--- src/rtl/sdram_cmd_arbiter.sv ---
// SDRAM command arbiter: init sequencer, auto-refresh and NCH access channels onto one pad bus.
// Optional round-robin channel selection when SDRAM_ARB_RR_EN is defined (fixed priority otherwise).
module sdram_cmd_arbiter #(
    parameter int unsigned NCH    = 2,
    parameter int unsigned ADDR_W = 13,
    parameter int unsigned BA_W   = 2,
    parameter int unsigned DQ_W   = 16,
    parameter int unsigned DQM_W  = 2,
    localparam int unsigned CH_W  = (NCH > 1) ? $clog2(NCH) : 1
) (
    input  logic                   clk,
    input  logic                   rst_n,
    input  logic [3:0]             init_cmd,
    input  logic [ADDR_W-1:0]      init_addr,
    input  logic                   flag_init_end,
    input  logic                   aref_req,
    output logic                   aref_en,
    input  logic [3:0]             aref_cmd,
    input  logic [ADDR_W-1:0]      aref_addr,
    input  logic                   flag_aref_end,
    input  logic [NCH-1:0]         ch_req,
    output logic [NCH-1:0]         ch_en,
    input  logic [NCH-1:0]         ch_end,
    input  logic [4*NCH-1:0]       ch_cmd,
    input  logic [ADDR_W*NCH-1:0]  ch_addr,
    input  logic [BA_W*NCH-1:0]    ch_ba,
    input  logic [NCH-1:0]         ch_wr_dir,
    input  logic [DQ_W*NCH-1:0]    ch_wdata,
    output logic [3:0]             sdram_cmd,
    output logic [ADDR_W-1:0]      sdram_addr,
    output logic [BA_W-1:0]        sdram_ba,
    output logic [DQM_W-1:0]       sdram_dqm,
    output logic [DQ_W-1:0]        dq_out,
    output logic                   dq_oe,
    output logic [CH_W-1:0]        cur_ch
);

    localparam logic [3:0] CMD_NOP = 4'b0111;

    typedef enum logic [3:0] {
        StIdle  = 4'b0001,
        StArbit = 4'b0010,
        StAref  = 4'b0100,
        StChan  = 4'b1000
    } state_e;

    state_e state_q, state_d;

    logic              grant;
    logic              force_nop;
    logic [CH_W-1:0]   win;
    logic [CH_W-1:0]   sel;
    logic [NCH-1:0]    grant_vec;
    logic [3:0]        sel_cmd;
    logic [ADDR_W-1:0] sel_addr;
    logic [BA_W-1:0]   sel_ba;
    logic              sel_wr;
    logic [DQ_W-1:0]   sel_wdata;

    assign sdram_dqm = '0;

`ifdef SDRAM_ARB_RR_EN
    logic [CH_W-1:0] rr_ptr;
    logic [CH_W-1:0] rr_idx;

    // Descending scan so the closest index after the pointer is the last (winning) assignment.
    always_comb begin
        win    = '0;
        rr_idx = '0;
        for (int unsigned k = NCH; k >= 1; k--) begin
            rr_idx = CH_W'((32'(rr_ptr) + k) % NCH);
            if (ch_req[rr_idx]) begin
                win = rr_idx;
            end
        end
    end

    always_ff @(posedge clk or negedge rst_n) begin
        if (!rst_n) begin
            rr_ptr <= CH_W'(NCH - 1);
        end else if (grant) begin
            rr_ptr <= win;
        end
    end
`else
    always_comb begin
        win = '0;
        for (int i = int'(NCH) - 1; i >= 0; i--) begin
            if (ch_req[CH_W'(i)]) begin
                win = CH_W'(i);
            end
        end
    end
`endif

    always_comb begin
        state_d   = state_q;
        grant     = 1'b0;
        force_nop = 1'b0;
        unique case (state_q)
            StIdle: begin
                if (flag_init_end) begin
                    state_d = StArbit;
                end
            end
            StArbit: begin
                if (aref_req) begin
                    state_d = StAref;
                end else if (|ch_req) begin
                    state_d = StChan;
                    grant   = 1'b1;
                end
            end
            StAref: begin
                if (flag_aref_end) begin
                    state_d = StArbit;
                end
            end
            StChan: begin
                if (ch_end[cur_ch]) begin
                    state_d = StArbit;
                end
            end
            default: begin
                state_d   = StIdle;
                force_nop = 1'b1;
            end
        endcase
    end

    // Channel feeding the pads next cycle: the new winner on a grant, else the held channel.
    assign sel = grant ? win : cur_ch;

    always_comb begin
        grant_vec = '0;
        sel_cmd   = '0;
        sel_addr  = '0;
        sel_ba    = '0;
        sel_wr    = 1'b0;
        sel_wdata = '0;
        for (int i = 0; i < int'(NCH); i++) begin
            grant_vec[i] = (CH_W'(i) == win);
            if (CH_W'(i) == sel) begin
                sel_cmd   = ch_cmd[4*i +: 4];
                sel_addr  = ch_addr[ADDR_W*i +: ADDR_W];
                sel_ba    = ch_ba[BA_W*i +: BA_W];
                sel_wr    = ch_wr_dir[i];
                sel_wdata = ch_wdata[DQ_W*i +: DQ_W];
            end
        end
    end

    always_ff @(posedge clk or negedge rst_n) begin
        if (!rst_n) begin
            state_q    <= StIdle;
            aref_en    <= 1'b0;
            ch_en      <= '0;
            cur_ch     <= '0;
            dq_oe      <= 1'b0;
            dq_out     <= '0;
            sdram_cmd  <= CMD_NOP;
            sdram_addr <= '0;
            sdram_ba   <= '0;
        end else begin
            state_q  <= state_d;
            aref_en  <= (state_d == StAref);
            ch_en    <= grant ? grant_vec : '0;
            dq_oe    <= 1'b0;
            sdram_ba <= '0;
            if (grant) begin
                cur_ch <= win;
            end
            unique case (state_d)
                StIdle: begin
                    sdram_cmd  <= force_nop ? CMD_NOP : init_cmd;
                    sdram_addr <= init_addr;
                end
                StArbit: begin
                    sdram_cmd  <= CMD_NOP;
                    sdram_addr <= init_addr;
                end
                StAref: begin
                    sdram_cmd  <= aref_cmd;
                    sdram_addr <= aref_addr;
                end
                StChan: begin
                    sdram_cmd  <= sel_cmd;
                    sdram_addr <= sel_addr;
                    sdram_ba   <= sel_ba;
                    dq_oe      <= sel_wr;
                    dq_out     <= sel_wdata;
                end
                default: begin
                    sdram_cmd <= CMD_NOP;
                end
            endcase
        end
    end

endmodule

--- config.mk ---
export PLATFORM = asap7
export DESIGN_NAME = sdram_cmd_arbiter
export DESIGN_NICKNAME = d
export VERILOG_FILES = /design/src/rtl/sdram_cmd_arbiter.sv
export SDC_FILE = /design/constraint.sdc
export NUM_CORES = 1
export LEC_CHECK = 0
export BUFFER_PORTS_ARGS = -buffer_cell BUFx3_ASAP7_75t_R
export CELL_PAD_IN_SITES_DETAIL_PLACEMENT = 0
export CELL_PAD_IN_SITES_GLOBAL_PLACEMENT = 1
export CORE_UTILIZATION = 35
export CORNER = BC
export DETAILED_ROUTE_END_ITERATION = 7
export PLACE_DENSITY_LB_ADDON = 0.05
export SYNTH_ARGS = -nofsm -noshare
export SYNTH_HDL_FRONTEND = slang
export SYNTH_SLANG_ARGS = --single-unit
--- constraint.sdc ---
# times in ps, capacitances in fF
create_clock -name clk -period 600 [get_ports clk]
set_input_delay 180 -clock clk [delete_from_list [all_inputs] [get_ports clk]]
set_output_delay 180 -clock clk [all_outputs]
set_load 1 [all_outputs]
# After elaboration in Yosys (flattened, before gate mapping)
# Cells that the tools add are included.
# word_totals
register_bits	43
elab_cells	45
output_inout_bits	42
# op_classes
eq_ne	8
n_reduce_logical	4
mux	23
order_cmp	1
# op_table
cell	count
case mux 13 bit (3 select lines)	1
2-to-1 mux 4 bit	7
2-to-1 mux 16 bit	1
case mux 4 bit (4 select lines)	1
2-to-1 mux 13 bit	1
case mux 4 bit (3 select lines)	1
2-to-1 mux 1 bit	9
== test 4 x 1 -> 1 bit (second input constant)	2
== test 4 x 2 -> 1 bit (second input constant)	2
== test 4 x 3 -> 1 bit (second input constant)	2
== test 4 bit (second input constant)	2
2-to-1 mux 2 bit	2
OR reduction 2 bit	2
OR reduction 4 bit	1
nonzero test 3 bit	1
< comparator 1 x 2 -> 1 bit (second input constant)	1

# Logic depth before layout (Yosys ltp)
# Gate-level depths: netlist of the first run.
# logic_depth
depth_word	7
ltp_mapped	7
ltp_nobuf	6

# Worst setup path before layout of the first run
# No wires, ideal clock.
# synth_timing
path_kind	input to register
startpoint	in ch_req[0]
endpoint	reg sdram_addr[10]
t_arrival_ps	305.5
setup_time_ps	14.9
path_buffers	2
setup_slack_ps	279.6
cell_stages	7
path_cell_list	OR2x2 AND5x2 BUFx6f BUFx4f OA21x2 AO21x1 AO221x1
# synth_via
elab_chain_len	7
word_cells_on_any_way	16
cone_classes	eq/ne (4); mux (9); reduce/logical (3)
# synth_lines
element	line	source
start: declaration	21	input logic [NCH-1:0] ch_req,
OR reduction 2 bit *	109	end else if (|ch_req) begin
2-to-1 mux 4 bit or 2-to-1 mux 1 bit (tied branches) (2 in a row)	--	
case mux 4 bit (4 select lines) or 2-to-1 mux 1 bit (tied branches)	--	
== test 4 x 1 -> 1 bit, or another cell as far along	173	unique case (state_d)
OR reduction 2 bit (no line) or 2-to-1 mux 13 bit (tied branches)	--	
case mux 13 bit (3 select lines) or nonzero test 3 bit (tied branches)	--	
end signal: assignment	176	sdram_addr <= init_addr;
end signal: assignment	180	sdram_addr <= init_addr;
end signal: assignment	184	sdram_addr <= aref_addr;
end: declaration	30	output logic [ADDR_W-1:0] sdram_addr,
# Every way passes the cells marked *; elsewhere a longest branch is shown, timed or not.
# A chain may end at the register's enable or synchronous reset.

# Worst setup path in the final report of the first run
# layout_timing
startpoint	in ch_req[0]
endpoint	reg sdram_cmd[1]
# layout_via
elab_chain_len	7
word_cells_on_any_way	13
cone_classes	eq/ne (3); mux (9); reduce/logical (1)
# layout_lines
element	line	source
OR reduction 2 bit *	109	
branches (longest 5 deep; another with 2-to-1 mux 4 bit)	--	
case mux 4 bit (3 select lines) *	173	
end signal: assignment	175	sdram_cmd <= force_nop ? CMD_NOP : init_cmd;
end signal: assignment	183	sdram_cmd <= aref_cmd;
end signal: assignment	187	sdram_cmd <= sel_cmd;
end: declaration	29	output logic [3:0] sdram_cmd,
# Mark *: on every way between the ends.

==> flow_summary.toml, run 1 <==
[yosys]
ys_top_cells_by_area = "DFFASRHQNx1, AO21x1, OA21x2"
syn_inst = 277
ys_types = 31
ys_seq_elements = 42
netlist_area_sq_um = 36.58
syn_avg_cell_area_sq_um = 0.1321
yosys_warnings = 1
async_flop_share_pct = 100.0
yosysTopAreaCellShare_pct = 43.52
synthTopCellsByCount = "AO21x1, INVx1, DFFASRHQNx1"
ys_seq_area_share_pct = 43.52
ys.flop_type = "DFFASRHQNx1"
yosysTopAreaCell = "DFFASRHQNx1"
yosysMostFrequentCell = "AO21x1"

[grt]
grt_pass1_vias = 3187
grt_max_degree = 43
grt_pass1_wl_microns = 1465
track_usage_pct = 7.644
grt.overflow.total = 0

[floorplanning]
initial_core_util_pct = 36.07
core_region_area_sq_um = 101.4
die_h_microns = 12.22
io_pins = 157
num_rows = 37
die_area_sq_um = 149.4
die-width_microns = 12.22

[setup_path]
path_cells = "BUFx3, OR2x2, AND5x2, AOI21x1, INVx1, OA211x2, OR3x1"
cp.arrival_ps = 448
cp_max_fo = 39
slowest_delay_ps = 70
critPathTopFamily = "simple AND/OR/NAND/NOR gates"
endpoint_kind = "flip-flop"
crit_slowest_cell = "INVx1"
cp-start-kind = "primary input"
required_ps = 635
critPathBufInv = 2
path_class = "in -> reg"

[timing]
worst_pin_slew_ps = 199.4
hold_viol = 0
fmax_mhz = 2425
fin_skew_ps = 3.003
timing.final.max_slew_violations = 0
max_slew_margin_pct = 37.70
min_period_ps = 412.3
period_share_pct = 68.72
setup-tns-final_ps = 0
finalSetupViolCount = 0
rsz0062_at_grt = "false"

[clock_tree]
clkTransAtPathRegs_ps = 28
postCtsSetupBuffers = 0
clock_latency_ps = 39
cts_resized = 0
cts_buffers = 5
cts-hold-fix-buffers = 0
h-tree-depth = 2
root_buffer = "BUFx2"
cts_tree = "built"
clockBufferDepth = 2
cts_sinks = 42

[pwr]
cellLeakagePower_uw = 0.02802
power.density_mw_per_mm2 = 9722
peakVddDrop_v = 0.002761

[route]
vias = 3033
drtIter0Drc = 44
vias_per_cell = 5.669
first_pass_iters = 2
wl_per_cell_microns = 1.721
wirelength_microns = 921
ant_nets = 0
post-route-drc-count = 0

[cells_and_area]
diodes = 0
fin_nets = 575
final-seq-area_sq_um = 15.92
drive_gt1_share_pct = 52.06
syn_to_final_growth_pct = 45.00
multi_input_area_sq_um = 16.61
fin_util_pct = 52.30
n_fill_cell = 603

[run]
drv_cap = 0

[min_path]
hold_class = "reg -> reg"

[place]
gp_congestion = 0.5159
io_buffers = 153
dpl.hpwl_microns = 729.9

[outcome]
status = "finished, final reports clean"
==> metal layers <==
layer	wire length (microns)	up-vias	share of wire (%)	global-route usage (%)
M3	397	201	43	14.27
M6	0	0	0	0
M7	0	-	0	0
M5	70	0	7.6	3.676
M1	-	1249	-	-
M4	132	75	14	4.918
M2	320	1508	35	15.03
==> report_power, final <==
| group | leakage, uW | internal [uW] | switching, uW |
|---|---|---|---|
| clock | 0.000641 | 32.2 | 33.2 |
| combinational | 0.0226 | 172 | 108 |
| sequential | 0.00475 | 142 | 28.3 |
==> layout by cell type (no fill, tap or decap), drive strengths merged <==
cell,count
AO21,51
NAND2,3
OR4,1
OAI21,1
AO222,1
BUF,162
DFFASRHQN,42
TIEHI,42
AND4,2
AND5,2
AND2,34
OA21,33
XOR2,1
AND3,3
AO32,1
AO22,3
INV,47
TIELO,3
OR3,9
OA211,3
OR2,2
AOI21,1
AO221,13
NOR2,1
==> cell families (layout without fill, tap and decap cells) <==
family / count (synthesis) / count (layout) / share of synthesized area [%]
AOI/OAI and AO/OA: 107 / 107 / 30.09
xor gates and xnor gates: 1 / 1 / 0.4384
buffers and inverters: 68 / 209 / 10.84
DFF: 42 / 42 / 43.52
other: 2 / 45 / 0.2391
and+or+nand+nor: 57 / 57 / 14.87
==> tightest hold or removal path: cells and delay by family, from the launching register on <==
family	cells	cell delay, ps
flops	1	41
simple gates	1	15
compound gates	1	12
buf+inv	1	7
==> metrics by stage <==
stage | std cells | worst slack, ps | hold slack, ps | cell area (sq um) | total power [uW]
2_1_floorplan | 320 | 279.6 | 60.37 | 38.46 | 372.0
3_3_place_gp | 527 | 142.1 | 59.22 | 52.20 | 455.1
3_5_place_dp | 527 | 140.9 | 59.47 | 52.20 | 456.7
4_1_cts | 535 | 183.9 | 60.08 | 53.04 | 521.0
5_1_grt | 535 | 177.6 | 61.21 | 53.04 | 538.2
6_report | 535 | 187.7 | 59.79 | 53.04 | 515.7
==> cell type report <==
cell class | count | share of cell area (%)
timing repair buffer | 154 | 25.40
sequential | 42 | 30.02
multi-input combinational | 165 | 31.31
inverter | 47 | 3.903
tap | 74 | 4.068
tie | 45 | 3.711
clock buffer | 8 | 1.594
==> sequential cells by signal (all words and copies together) (netlist names) <==
signal / cells
dq_out: 16
sdram_addr: 13
sdram_cmd: 4
state_q: 3
sdram_ba: 2
aref_en: 1
ch_en: 1
cur_ch: 1
dq_oe: 1
==> path summary, 6_finish.rpt <==
path | start | endpoint | slack [ps] | cells after the start
worst max-delay path | ch_req[0] | sdram_cmd[1] | 188 | 7
worst min-delay path | dq_out[12] | dq_out[12] | 60 | 3
worst max register to register | cur_ch | sdram_cmd[1] | 248 | 6
worst min register to register | dq_out[12] | dq_out[12] | 60 | 3
max in group asynchronous | rst_n | state_q[0] | 403 | 1
min in group asynchronous | rst_n | sdram_cmd[3] | 149 | 1
Note: power is estimated with default switching activity, not from simulation.
==> run 2: changes to the inputs <==
ABC_AREA = 1   (was not set)
CORE_UTILIZATION = 32   (was 35)
clock period = 370 ps   (was 600 ps; I/O delays follow)
==> run 2 against run 1 <==
Critical path depth down 4. Sequential cell count is the same. Non-clock buffer count increased by 4. Final cell count grew 13%. Synthesized area grew 14%. Power rose by 55%. Critical endpoint is now cur_ch.
==> flow_summary.toml, run 2 <==
[clock_tree]
h-tree-depth = 2
cts_sinks = 42
postCtsSetupBuffers = 0
cts_tree = "built"
root_buffer = "BUFx4"
clock_latency_ps = 42
cts_buffers = 5
clkTransAtPathRegs_ps = 19
cts-hold-fix-buffers = 0
clockBufferDepth = 2
cts_resized = 0

[setup_path]
cp_max_fo = 34
endpoint_kind = "primary output"
cp.arrival_ps = 179
cp-start-kind = "flip-flop"
path_class = "reg -> out"
required_ps = 259

[yosys]
synthTopCellsByCount = "INVx1, OAI21x1, NAND2x1"
async_flop_share_pct = 100.0
syn_inst = 335
synth_comb_area_leader = "compound AO/OA/AOI/OAI gates"
synthAdderAreaFrac_pct = 0
yosys.area_share.simple_pct = 25.19
netlist_area_sq_um = 41.73
ys_seq_area_share_pct = 38.16
ys_types = 21
ys.flop_type = "DFFASRHQNx1"
yosysTopAreaCellShare_pct = 38.16
synth_compound_area_share_pct = 25.86
ys_seq_elements = 42
yosysTopAreaCell = "DFFASRHQNx1"
yosys_warnings = 1
syn_avg_cell_area_sq_um = 0.1246
synth_xor_area_share_pct = 0
ys_top_cells_by_area = "DFFASRHQNx1, OAI21x1, NAND2x1"
yosysMostFrequentCell = "INVx1"

[route]
drtIter0Drc = 59
vias = 3419
route.m4.wl_microns = 115
first_pass_iters = 3
post-route-drc-count = 0
wirelength_microns = 1081
ant_nets = 0
vias_per_cell = 5.633
dr_wl_m3_microns = 467
wl_per_cell_microns = 1.781
wl_m2_microns = 403

[run]
drv_cap = 0

[cells_and_area]
diodes = 0
top_register = "dq_out"
final-seq-area_sq_um = 15.92
n_fill_cell = 751
final_cells = 607
syn_to_final_growth_pct = 41.40
drive_gt1_share_pct = 39.62
fin_nets = 639
final_cell_mix = "BUFx3, INVx1, OAI21x1, NAND2x1"
top_regs = "dq_out x16, sdram_addr x13, sdram_cmd x4"
multi_input_area_sq_um = 21.30
largest_reg_flops = 16
final_common_cell = "BUFx3"

[timing]
period_share_pct = 78.28
fin_skew_ps = 2.444
hold_viol = 0
whs_ps = 49.86
worst_pin_slew_ps = 112.3
min_period_ps = 289.6
max_slew_margin_pct = 64.92
setup-tns-final_ps = 0
rsz0062_at_grt = "false"
fmax_mhz = 3453
timing.final.max_slew_violations = 0
finalSetupViolCount = 0

[grt]
track_usage_pct = 7.644
grt_pass1_vias = 3614
grt_pass1_wl_microns = 1723
grt.overflow.total = 0
grt_max_degree = 43

[pwr]
power.total_uw = 797.0
cellLeakagePower_uw = 0.03142
peakVddDrop_v = 0.003102
power.density_mw_per_mm2 = 13510

[floorplanning]
initial_core_util_pct = 33.24
num_rows = 41
core_region_area_sq_um = 125.5
die-width_microns = 13.42
die_area_sq_um = 180.1
io_pins = 157
die_h_microns = 13.42

[outcome]
status = "finished, final reports clean"

[place]
dp.cells = 599
gp_congestion = 0.5427
dpl.hpwl_microns = 847.5
io_buffers = 153

[min_path]
hold_class = "reg -> reg"
-- run 2: where the power goes --
part           switching [uW]  total [uW]  internal (uW)
Sequential               25.8         265            240
Combinational             232         433            200
Clock                    59.8        98.9           39.1
Total                     318         797            479
-- run 2: path summary, 6_finish.rpt --
path	start	endpoint	slack, ps	cells past startpoint
hold reg to reg	dq_out[14]	dq_out[14]	50	3
setup reg to reg	state_q[1]	sdram_cmd[0]	114	8
setup / recovery	cur_ch	cur_ch	80	3
hold / removal	dq_out[14]	dq_out[14]	50	3
min in group asynchronous	rst_n	sdram_addr[7]	76	1
max in group asynchronous	rst_n	sdram_cmd[0]	239	1
-- run 2: cell families after synthesis --
family / after synthesis
buf+inv: 83
flops: 42
simple gates: 111
compound gates: 97
other cells: 2
-- run 2: area by class of cell --
type                       instances  area share (%)
clock buffer                       6          0.9884
multi-input combinational        208           36.10
tap                               82           4.052
sequential                        42           26.98
tie                               45           3.336
clock inverter                     2          0.2718
inverter                          64           4.843
timing repair buffer             158           23.42
-- run 2: per-stage QoR --
step / setup WS [ps] / utilization (%) / area, sq um
CTS: 81.39 / 47.00 / 59.01
detailed placement: 78.08 / 46.41 / 58.26
finish: 80.35 / 47.00 / 59.01
global route: 75.75 / 47.00 / 59.01
global placement: 81.90 / 46.41 / 58.26
floorplan: 135.6 / - / 43.61
-- run 2: worst max-delay path, cell delays in order (launching register included) --
cell         delay (ps)
DFFASRHQNx1          52
INVx2                11
BUFx3                38
BUFx3                24
-- run 2: layer usage --
| metal | track usage, % | share of wire (%) | up-vias |
|---|---|---|---|
| M6 | 0 | 0 | 0 |
| M7 | 0 | 0 | - |
| M1 | - | - | 1371 |
| M2 | 15.98 | 37 | 1759 |
| M4 | 3.660 | 11 | 83 |
| M3 | 14.16 | 43 | 206 |
| M5 | 4.171 | 8.7 | 0 |
==> run 3: changes to the inputs <==
CORE_UTILIZATION = 35   (was 32)
clock period = 290 ps   (was 370 ps; I/O delays follow)
==> run 3 against run 2 <==
Sequential share of layout area decreased by 0.21 points. Setup slack lost 43 ps. Non-clock buffer count up 3. Final area is 0.77% higher. Routed wire length is 1.9% lower. Critical path type is now reg -> reg. Critical path depth is 5 higher. Largest power group unchanged. Utilization up 3.7 points. Via count increased by 1.8%.
==> flow_summary.toml, run 3 (synthesized netlist as in run 2, its figures left out) <==
[route]
post-route-drc-count = 0
vias_per_cell = 5.731
drtIter0Drc = 11
wirelength_microns = 1061
ant_nets = 0
wl_per_cell_microns = 1.748
first_pass_iters = 2
vias = 3479

[setup_path]
critPathTopFamily = "simple AND/OR/NAND/NOR gates"
required_ps = 318
cp_max_fo = 16
path_common_cell = "NAND2x1"
critical_path_cell_count = 8
slowest_delay_ps = 60
path_class = "reg -> reg"
endpoint_kind = "flip-flop"
critPathBufInv = 1
crit_slowest_cell = "DFFASRHQNx1"
path_cells = "INVx2, NAND2x1, NOR2x2, NAND2x1, NAND2x2, NOR2x2, NAND2x1, NAND3x1"
r2r_cells = 8
cp-start-kind = "flip-flop"
cp.arrival_ps = 281

[place]
dpl.hpwl_microns = 850.5
gp_congestion = 0.5213
dp_slack_ps = 29.99
dpl_cell_area_sq_um = 58.70
dp.cells = 600
io_buffers = 153

[timing]
timing.final.max_slew_violations = 0
hold_viol = 0
whs_ps = 49.73
period_share_pct = 87.01
max_slew_margin_pct = 65.77
min_period_ps = 252.3
setup-tns-final_ps = 0
finalSetupViolCount = 0
worst_pin_slew_ps = 109.5
fmax_mhz = 3963
rsz0062_at_grt = "false"
setup_ws_ps = 37.68
fin_skew_ps = 2.601

[grt]
grt.overflow.total = 0
grt_max_degree = 43
grt_pass1_wl_microns = 1650
track_usage_pct = 7.859
grt_pass1_vias = 3620

[pwr]
power.density_mw_per_mm2 = 17210
peakVddDrop_v = 0.007260
cellLeakagePower_uw = 0.03248

[clock_tree]
root_buffer = "BUFx4"
postCtsSetupBuffers = 0
cts_tree = "built"
clock_latency_ps = 42
h-tree-depth = 2
cts_sinks = 42
clkTransAtPathRegs_ps = 18
cts_buffers = 5
clockBufferDepth = 2
cts_resized = 0
cts-hold-fix-buffers = 0

[min_path]
hold_class = "reg -> reg"
hold_path_depth = 3

[cells_and_area]
syn_to_final_growth_pct = 42.49
diodes = 0
top_register = "dq_out"
final_cell_mix = "BUFx3, INVx1, OAI21x1, NAND2x1"
drive_gt1_share_pct = 39.85
n_fill_cell = 704
largest_reg_flops = 16
top_regs = "dq_out x16, sdram_addr x13, sdram_cmd x4"
final_cells = 607
fin_area_sq_um = 59.46
final_common_cell = "BUFx3"
fin_nets = 642

[floorplanning]
core_region_area_sq_um = 117.2
initial_core_util_pct = 35.60
die-width_microns = 12.92
die_h_microns = 12.92
die_area_sq_um = 166.9
io_pins = 157
num_rows = 40

[run]
drv_cap = 0

[outcome]
status = "finished, final reports clean"
==> run 3: changes by cell type in the layout (fill, tap and decap cells not counted) <==
cell / change
BUFx2: -1
BUFx3: -1
BUFx6f: +4
BUFx8: +1
INVx4: -1
==> run 3: cell type report <==
class                   count  area, sq um  share of cell area (%)
clock buffers               6       0.6853                   1.153
clock inverters             1      0.07290                  0.1226
inverters                  64        2.858                   4.806
multi-input cells         208        21.30                   35.83
flip-flops and latches     42        15.92                   26.78
well taps                  80        2.333                   3.923
tie cells                  45        1.968                   3.310
repair buffers            161        14.32                   24.08
==> run 3: path summary, 6_finish.rpt <==
path,end,startpoint,slack [ps]
min in group asynchronous,dq_out[1],rst_n,50
worst max register to register,sdram_cmd[0],state_q[1],38
worst min register to register,dq_out[6],dq_out[6],50
worst max-delay path,sdram_cmd[0],state_q[1],38
max in group asynchronous,state_q[0],rst_n,184
worst min-delay path,dq_out[6],dq_out[6],50
==> run 3: worst min-delay path, delay by kind of cell (launching register included) <==
| family | cells | cell delay [ps] |
|---|---|---|
| DFF | 1 | 39 |
| AOI/OAI and AO/OA | 1 | 6 |
| and+or+nand+nor | 1 | 10 |
| buffers and inverters | 1 | 8 |
==> run 3: per-stage QoR <==
| stage | util [%] | power [uW] |
|---|---|---|
| after floorplan | - | 713.5 |
| after global placement | 50.07 | 902.7 |
| after detailed placement | 50.07 | 905.0 |
| after CTS | 50.72 | 1035 |
| after global routing | 50.72 | 1068 |
| final | 50.72 | 1023 |
==> run 3: metal layers <==
metal  track usage (%)  vias up  wire (microns)
M1                   -     1376               -
M2               15.86     1787             372
M3               15.26      229             489
M4               3.776       87             111
M5               3.925        0              87
M6                   0        0               0
M7                   0        -               0
==> run 3: power by group <==
part | internal [uW] | total [uW] | switching (uW) | leakage [uW]
combinational | 256 | 555 | 299 | 0.0271
clock | 58.8 | 130 | 70.8 | 0.000582
sequential | 306 | 338 | 32.5 | 0.00477
total | 621 | 1020 | 402 | 0.0325
